$ cat src/rtl/draw_pkg.sv
// Shared entity field layout, drawer select codes and FSM encoding for the
// frame draw scheduler and its pixel mux.
package draw_pkg;

    localparam int ENTITY_SIZE    = 34;
    localparam int ALIVE_BIT      = 33;
    localparam int SPRITE_SEL_MSB = 32;
    localparam int SPRITE_SEL_LSB = 30;
    localparam int Y_MSB          = 25;
    localparam int Y_LSB          = 16;
    localparam int X_MSB          = 15;
    localparam int X_LSB          = 6;

    // One-hot drawer codes, same bit order as start/draw_done/d_plot.
    localparam logic [2:0] D_SHIP     = 3'b100;
    localparam logic [2:0] D_ASTEROID = 3'b010;
    localparam logic [2:0] D_SHOT     = 3'b001;

    localparam logic [2:0] S_IDLE  = 3'd0;
    localparam logic [2:0] S_LOAD  = 3'd1;
    localparam logic [2:0] S_ISSUE = 3'd2;
    localparam logic [2:0] S_WAIT  = 3'd3;
    localparam logic [2:0] S_NEXT  = 3'd4;

    // Slot 0 is the ship, then the asteroid slots, then the shot slots.
    function automatic logic [2:0] slot_type(input int slot, input int n_asteroids);
        if (slot == 0)
            return D_SHIP;
        else if (slot <= n_asteroids)
            return D_ASTEROID;
        else
            return D_SHOT;
    endfunction

endpackage

$ cat src/rtl/draw_pixel_mux.sv
// Registered 3:1 pixel mux from the sprite drawers to the single VGA write port,
// with black forced during erase and plot gated outside ISSUE/WAIT.
module draw_pixel_mux (
    input  logic        clk,
    input  logic        reset,
    input  logic [2:0]  sel,
    input  logic        erase,
    input  logic        enable,
    input  logic [29:0] d_x,
    input  logic [29:0] d_y,
    input  logic [8:0]  d_color,
    input  logic [2:0]  d_plot,
    output logic [9:0]  x,
    output logic [9:0]  y,
    output logic [2:0]  color,
    output logic        plot
);

    logic [9:0] pick_x;
    logic [9:0] pick_y;
    logic [2:0] pick_color;
    logic       pick_plot;

    always_comb begin
        // NOTE: every always_comb output gets a default first so no path can infer a latch.
        pick_x     = '0;
        pick_y     = '0;
        pick_color = '0;
        pick_plot  = 1'b0;
        if (sel[2]) begin
            pick_x     = d_x[29:20];
            pick_y     = d_y[29:20];
            pick_color = d_color[8:6];
            pick_plot  = d_plot[2];
        end else if (sel[1]) begin
            pick_x     = d_x[19:10];
            pick_y     = d_y[19:10];
            pick_color = d_color[5:3];
            pick_plot  = d_plot[1];
        end else if (sel[0]) begin
            pick_x     = d_x[9:0];
            pick_y     = d_y[9:0];
            pick_color = d_color[2:0];
            pick_plot  = d_plot[0];
        end
    end

    always_ff @(posedge clk or posedge reset) begin
        // NOTE: sequential state uses non-blocking assignments so all registers update together at the edge.
        if (reset) begin
            x     <= '0;
            y     <= '0;
            color <= '0;
            plot  <= 1'b0;
        end else begin
            x     <= pick_x;
            y     <= pick_y;
            color <= erase ? 3'b000 : pick_color;
            plot  <= enable & pick_plot;
        end
    end

endmodule

$ cat src/rtl/frame_draw_scheduler.sv
// Frame sequencer: snapshots the entity registers on a frame tick, then runs an
// erase pass over the previous snapshot and a draw pass over the new one.
module frame_draw_scheduler #(
    parameter int ENTITY_SIZE   = draw_pkg::ENTITY_SIZE,
    parameter int MAX_ASTEROIDS = 5,
    parameter int MAX_SHOTS     = 10,
    parameter int TIMEOUT       = 4095
) (
    input  logic                               clk,
    input  logic                               reset,
    input  logic                               frame_tick,
    input  logic [ENTITY_SIZE-1:0]             ship_reg,
    input  logic [MAX_ASTEROIDS*ENTITY_SIZE-1:0] asteroid_reg,
    input  logic [MAX_SHOTS*ENTITY_SIZE-1:0]   shot_reg,
    output logic [ENTITY_SIZE-1:0]             entity,
    output logic                               erase,
    output logic [2:0]                         start,
    input  logic [2:0]                         draw_done,
    input  logic [29:0]                        d_x,
    input  logic [29:0]                        d_y,
    input  logic [8:0]                         d_color,
    input  logic [2:0]                         d_plot,
    output logic [9:0]                         x,
    output logic [9:0]                         y,
    output logic [2:0]                         color,
    output logic                               plot,
    output logic                               busy,
    output logic                               frame_done,
    output logic                               overrun,
    output logic                               timeout
);
    import draw_pkg::*;

    localparam int              N       = 1 + MAX_ASTEROIDS + MAX_SHOTS;
    localparam int              IW      = $clog2(N);
    localparam logic [IW-1:0]   LAST    = IW'(N - 1);
    localparam logic [11:0]     TO_LAST = 12'(TIMEOUT - 1);

    logic [2:0]             state;
    logic                   phase_erase;
    logic [IW-1:0]          idx;
    logic [11:0]            wait_cnt;
    logic [ENTITY_SIZE-1:0] prev_snap [N];
    logic [ENTITY_SIZE-1:0] cur_snap  [N];

    logic [ENTITY_SIZE-1:0] slot_word;
    logic [2:0]             slot_code;
    logic                   live;
    logic                   active;
    logic                   done_hit;
    logic                   wait_expired;

    always_comb begin
        slot_word    = phase_erase ? prev_snap[idx] : cur_snap[idx];
        slot_code    = slot_type(int'(idx), MAX_ASTEROIDS);
        live         = slot_word[ALIVE_BIT];
        active       = (state == S_ISSUE) || (state == S_WAIT);
        done_hit     = |(draw_done & slot_code);
        wait_expired = (wait_cnt == TO_LAST);
    end

    assign busy       = (state != S_IDLE);
    assign erase      = phase_erase;
    assign entity     = active ? slot_word : '0;
    assign start      = (state == S_ISSUE && live) ? slot_code : 3'b000;
    assign frame_done = (state == S_NEXT) && !phase_erase && (idx == LAST);
    assign timeout    = (state == S_WAIT) && !done_hit && wait_expired;

    always_ff @(posedge clk or posedge reset) begin
        if (reset) begin
            state       <= S_IDLE;
            phase_erase <= 1'b0;
            idx         <= '0;
            wait_cnt    <= '0;
            overrun     <= 1'b0;
        end else begin
            // A tick outside IDLE is reported and dropped; the running frame carries on.
            overrun <= frame_tick && (state != S_IDLE);
            case (state)
                S_IDLE: if (frame_tick) state <= S_LOAD;
                S_LOAD: begin
                    phase_erase <= 1'b1;
                    idx         <= '0;
                    state       <= S_ISSUE;
                end
                S_ISSUE: begin
                    wait_cnt <= '0;
                    state    <= live ? S_WAIT : S_NEXT;
                end
                S_WAIT: begin
                    if (done_hit || wait_expired)
                        state <= S_NEXT;
                    else
                        wait_cnt <= wait_cnt + 12'd1;
                end
                S_NEXT: begin
                    if (idx != LAST) begin
                        idx   <= idx + IW'(1);
                        state <= S_ISSUE;
                    end else if (phase_erase) begin
                        phase_erase <= 1'b0;
                        idx         <= '0;
                        state       <= S_ISSUE;
                    end else begin
                        state <= S_IDLE;
                    end
                end
                default: state <= S_IDLE;
            endcase
        end
    end

    always_ff @(posedge clk or posedge reset) begin
        // NOTE: the snapshot arrays are cleared on reset so the first erase pass after reset draws nothing.
        if (reset) begin
            for (int i = 0; i < N; i++) begin
                prev_snap[i] <= '0;
                cur_snap[i]  <= '0;
            end
        end else if (state == S_LOAD) begin
            prev_snap   <= cur_snap;
            cur_snap[0] <= ship_reg;
            for (int i = 0; i < MAX_ASTEROIDS; i++)
                cur_snap[1 + i] <= asteroid_reg[i*ENTITY_SIZE +: ENTITY_SIZE];
            for (int i = 0; i < MAX_SHOTS; i++)
                cur_snap[1 + MAX_ASTEROIDS + i] <= shot_reg[i*ENTITY_SIZE +: ENTITY_SIZE];
        end
    end

    draw_pixel_mux u_pixel_mux (
        .clk     (clk),
        .reset   (reset),
        .sel     (slot_code),
        .erase   (phase_erase),
        .enable  (active),
        .d_x     (d_x),
        .d_y     (d_y),
        .d_color (d_color),
        .d_plot  (d_plot),
        .x       (x),
        .y       (y),
        .color   (color),
        .plot    (plot)
    );

endmodule

$ cat config.mk
export PLATFORM = asap7
export DESIGN_NAME = frame_draw_scheduler
export DESIGN_NICKNAME = d
export VERILOG_FILES = /design/src/rtl/draw_pkg.sv /design/src/rtl/draw_pixel_mux.sv /design/src/rtl/frame_draw_scheduler.sv
export SDC_FILE = /design/constraint.sdc
export NUM_CORES = 2
export LEC_CHECK = 0
export BUFFER_PORTS_ARGS = -buffer_cell BUFx4_ASAP7_75t_R
export CAP_MARGIN = 25
export CORE_ASPECT_RATIO = 2
export CORE_MARGIN = 3
export CORE_UTILIZATION = 45
export CORNER = WC
export DETAILED_ROUTE_END_ITERATION = 7
export HOLD_SLACK_MARGIN = 3.0
export PLACE_DENSITY = 0.73
export SLEW_MARGIN = 10
export SYNTH_ARGS = -nofsm -noshare
export SYNTH_HDL_FRONTEND = slang
export SYNTH_SLANG_ARGS = --single-unit
$ cat constraint.sdc
# times in ps, capacitances in fF
create_clock -name clk -period 9570 [get_ports clk]
set_clock_uncertainty 20 [all_clocks]
set_input_delay 1435.5 -clock clk [delete_from_list [all_inputs] [get_ports clk]]
set_output_delay 1435.5 -clock clk [all_outputs]
set_load 1 [all_outputs]
== Word level (Yosys, flattened, before mapping) ==
Index checks and enable logic that the tools add are counted.
Operators by class
  add/sub/neg operators: 2
  order comparisons: 2
  equal/unequal tests: 12
  muxes and demuxes: 37
  bitwise logic cells: 3
  reduce and logical (&&, ||, !) cells: 20
Operator list (number)
  $bmux W34 S4: 2
  $mux W34: 6
  $mux W10: 6
  $mux W3: 9
  $pmux W12 S2: 1
  $pmux W3 S5: 1
  $add A12 B1 Y12 const B: 1
  $eq A12 B12 Y1 const B: 1
  $mux W12: 1
  $mux W4: 2
  $pmux W4 S2: 1
  $reduce_and A2 Y1: 4
  $eq A3 B2 Y1 const B: 2
  $logic_and A1 B1 Y1: 6
  $mux W2: 3
  $ne A2 B2 Y1 const B: 3
  $ge A5 B5 Y1 const B: 1
  $not A4 Y5: 1
  $add A4 B1 Y4 const B: 1
  $eq A4 B4 Y1 const B: 1
  $le A4 B3 Y1 const B: 1
  $logic_not A4 Y1: 1
  $mux W1: 4
  $ne A4 B4 Y1 const B: 1
  other kinds (13): 16
Storage, ports and cells
  register bits after elaboration: 1133
  output and inout bits: 66

== Longest topological paths before layout ==
  word-level depth: 8
  mapped depth: 10

== Hierarchy ==
A second synthesis with hierarchy kept.
Second synthesis, totals
  cell total of the unflattened synthesis: 5950
  area total of the unflattened synthesis: 871.199 um^2
Modules (own cells, without submodules)
  frame_draw_scheduler: times used 1, cells an instance 5811, area an instance 851.647 um^2
  draw_pixel_mux: times used 1, cells an instance 139, area an instance 19.552 um^2

== Worst setup path after synthesis ==
Ideal clock, no wire load.
  path kind: input-to-output
  start point: input port draw_done[1]
  end point: output port timeout
  arrival time: 1558.7 ps
  data required time: 8114.5 ps
  setup slack: 6555.8 ps
  stages: 4
  path buffers: 0
  cells stage by stage: INVx1 -> OR3x1 -> AND4x2 -> AND2x2
On the way
  word-level cells in the longest chain between the ends: 5
Ends and longest elaborated chain
  start: declaration: RTL line frame_draw_scheduler.sv:18  | input logic [2:0] draw_done,
  $and A3 B3 Y3: RTL line frame_draw_scheduler.sv:58  | done_hit = |(draw_done & slot_code);
  $reduce_or A3 Y1: RTL line frame_draw_scheduler.sv:58
  $logic_not A1 Y1: RTL line frame_draw_scheduler.sv:67  | assign timeout = (state == S_WAIT) && !done_hit && wait_expired;
  $logic_and A1 B1 Y1 (2 in series): RTL line frame_draw_scheduler.sv:67
  end: declaration: RTL line frame_draw_scheduler.sv:30  | output logic timeout
No other way between the ends.

== Final worst setup path ==
Same ends and word-level chain as after synthesis.

==> impl_metrics.tcl <==
set metrics [dict create \
    outcome "complete, no violations" \
    hold_violations 0 \
    start_kind "input port" \
    layout-drive-gt1-share_pct 39.7 \
    leakagePower_nw 9870 \
    slew_headroom_pct 6.68 \
    row_count 228 \
    place.gp.congestion 0.582 \
    total_power_mw 0.641 \
    multi_input_area_um2 387 \
    vias_per_cell 7.74 \
    numCtsBuffers 57 \
    synth_seq_area_share_pct 49.8 \
    ant_nets 0 \
    worst_pin_slew_ps 299 \
    endpoint "timeout" \
    finalSetupViolations 0 \
    internal-power_mw 0.409 \
    cts-root-buf "BUFx16f" \
    ys_types 28 \
    die_w_um 37.0 \
    port_buffers 687 \
    crit_arrival_ps 1640 \
    cts_setup_buffers 0 \
    worstPathRequired_ps 8115 \
    clock_path_buffers 3 \
    power_frac_comb_pct 48.0 \
    regToRegStartpoint "state[2]" \
    coreArea_um2 1900 \
    ys_async_sr_fraction_pct 100 \
    cp-end-kind "output port" \
    start_util_pct 45.4 \
    syn_inst 5731 \
    synth.most_common_cell "DFFASRHQNx1" \
    period_needed_ps 3096 \
    clk_latency_ps 137 \
    grt_max_degree 104 \
    htree_levels 2 \
    ir_worst_vdd_v 0.000278 \
    timing.final.crit_share_pct 32.3 \
    hold_slack_ps 60.9 \
    critical_path_class "input port to output port" \
    power_switching_mw 0.222 \
    post-dp-hpwl_um 16800 \
    drt_wl_total_um 23500 \
    synth_seq_cells 1133 \
    overflow 0 \
    clock-sinks 1133 \
    critPathSlowestCell "AND4x2" \
    fin_setup_tns_ps 0 \
    maxCapViolations 0 \
    drv_slew 0 \
    path_common_cell "BUFx4" \
    synthToLayoutAreaGrowth_pct 16.2 \
    ys_warn_count 1 \
    power.density_nw_per_um2 640 \
    dr.pass1.iters 5 \
    syn_area_per_cell_um2 0.151 \
    clk_pin_slew_ps 24 \
    fillCellCount 9366 \
    grt_use_total_pct 10.8 \
    rsz0062_at_grt "false" \
    vias 60343 \
    seq_area_um2 429 \
    drt_iter0_drc 1756 \
    yosys.area.top_type "DFFASRHQNx1" \
    cts-hold-fix-buffers 0 \
    dieArea_um2 2510 \
    switching_share_pct 34.7 \
    r2r_slack_ps 8465 \
    ios 688 \
    timing.fmax_mhz 323 \
    synth_top_area_share_pct 49.8 \
    cp_slowest_stage_delay_ps 64 \
    fin_nets 7806 \
    syn_area_um2 863 \
    die_h_um 67.9 \
    ys.flop_type "DFFASRHQNx1" \
    drcViolationCount 0 \
    startpoint "draw_done[1]" \
    synth_area_leaders "DFFASRHQNx1 (50%), AND2x2 (8.5%), OA21x2 (8.1%), NAND2x1 (7.0%), AOI21x1 (5.6%)" \
    regToRegEndpoint "cur_snap[427]" \
    clock_power_share_pct 14.4 \
    cts_tree "built" \
    hold_class "flip-flop to flip-flop" \
    grt_pass1_wl_um 34000 \
    netlist_top_cells_count "DFFASRHQNx1 (1,133), AND2x2 (840), NAND2x1 (689), OA21x2 (682), BUFx2 (492)" \
    pwr-share-seq_pct 37.5 \
    routedWlPerCell_um 3.02 \
    post_cts_resized 0 \
    cp_max_fo 5 \
    n_antenna_cell 0 \
    reg2regPathDepth 8 \
    path_cells "BUFx4 > INVx1 > OR3x1 > AND4x2 > AND2x2 > BUFx4" \
    grt_pass1_vias 52484 \
]
area by class of cell:
type | count | share of cell area (%)
well taps | 571 | 1.66
clock inverters | 17 | 0.271
inverters | 186 | 0.837
tie cells | 1133 | 4.95
clock buffers | 85 | 2.85
repair buffers | 776 | 7.96
multi-input cells | 3897 | 38.6
flip-flops and latches | 1133 | 42.9
power groups by stage:
stage / clock network [mW] / logic, mW / registers [mW]
final: 0.0926 / 0.308 / 0.241
after global routing: 0.0966 / 0.322 / 0.244
after CTS: 0.0934 / 0.307 / 0.240
after detailed placement: 0 / 0.305 / 0.243
after global placement: 0 / 0.302 / 0.241
after floorplan: 0 / 0.269 / 0.246
kinds of logic after synthesis:
logic type      share of synthesized area (%)
flops                                    49.8
simple gates                             19.1
other cells                           0.00507
compound gates                           25.7
buf+inv                                  5.36
routing by layer:
layer	vias up	GRT usage [%]	wire length, um
M1	21108	-	-
M2	34387	26.9	8650
M3	4424	18.3	9840
M4	412	6.22	4230
M5	12	2.47	803
M6	0	0	8
M7	-	0	0
flip-flops by register name, indices dropped and copies added (netlist names):
signal             cells
overrun                1
u_pixel_mux.plot       1
wait_cnt              12
u_pixel_mux.y         10
u_pixel_mux.x         10
state                  3
erase                  1
cur_snap             544
prev_snap            544
u_pixel_mux.color      3
idx                    4
worst min-delay path by stage:
stage,cells past startpoint,startpoint,endpoint,slack (ps)
floorplan,1,prev_snap[102],prev_snap[102],58
global placement,1,prev_snap[401],prev_snap[401],61
detailed placement,1,prev_snap[227],prev_snap[227],62
CTS,1,prev_snap[257],prev_snap[257],61
global route,1,prev_snap[252],prev_snap[252],63
finish,1,prev_snap[51],prev_snap[51],61
cells in the final DEF, fill, tap and decap left out, drive strengths merged:
| cell type | n |
|---|---|
| AO21 | 463 |
| OA31 | 1 |
| CKINVDC | 4 |
| OAI22 | 33 |
| TIEHI | 1133 |
| AO221 | 105 |
| INV | 199 |
| AND4 | 7 |
| BUF | 861 |
| OR4 | 4 |
| OR3 | 86 |
| OAI21 | 3 |
| AOI221 | 70 |
| OR2 | 206 |
| NAND2 | 689 |
| AND2 | 841 |
| NOR2 | 7 |
| DFFASRHQN | 1133 |
| AOI21 | 411 |
| AND3 | 40 |
| OA21 | 682 |
| OA211 | 245 |
| AND5 | 4 |
per-stage QoR:
step / worst slack, ps / cell area [um2] / instances / utilization [%]
finish: 6474 / 1000 / 7798 / 52.7
global route: 6467 / 1000 / 7798 / 52.7
CTS: 6473 / 1000 / 7797 / 52.7
detailed placement: 6473 / 970 / 7695 / 51.0
global placement: 6471 / 970 / 7695 / 51.0
floorplan: 2512 / 912 / 6863 / -
worst max-delay path, delay by kind of cell:
family | cells | cell delay (ps)
and+or+nand+nor | 3 | 122
buffers and inverters | 3 | 82
(Power assumes the default switching activity.)
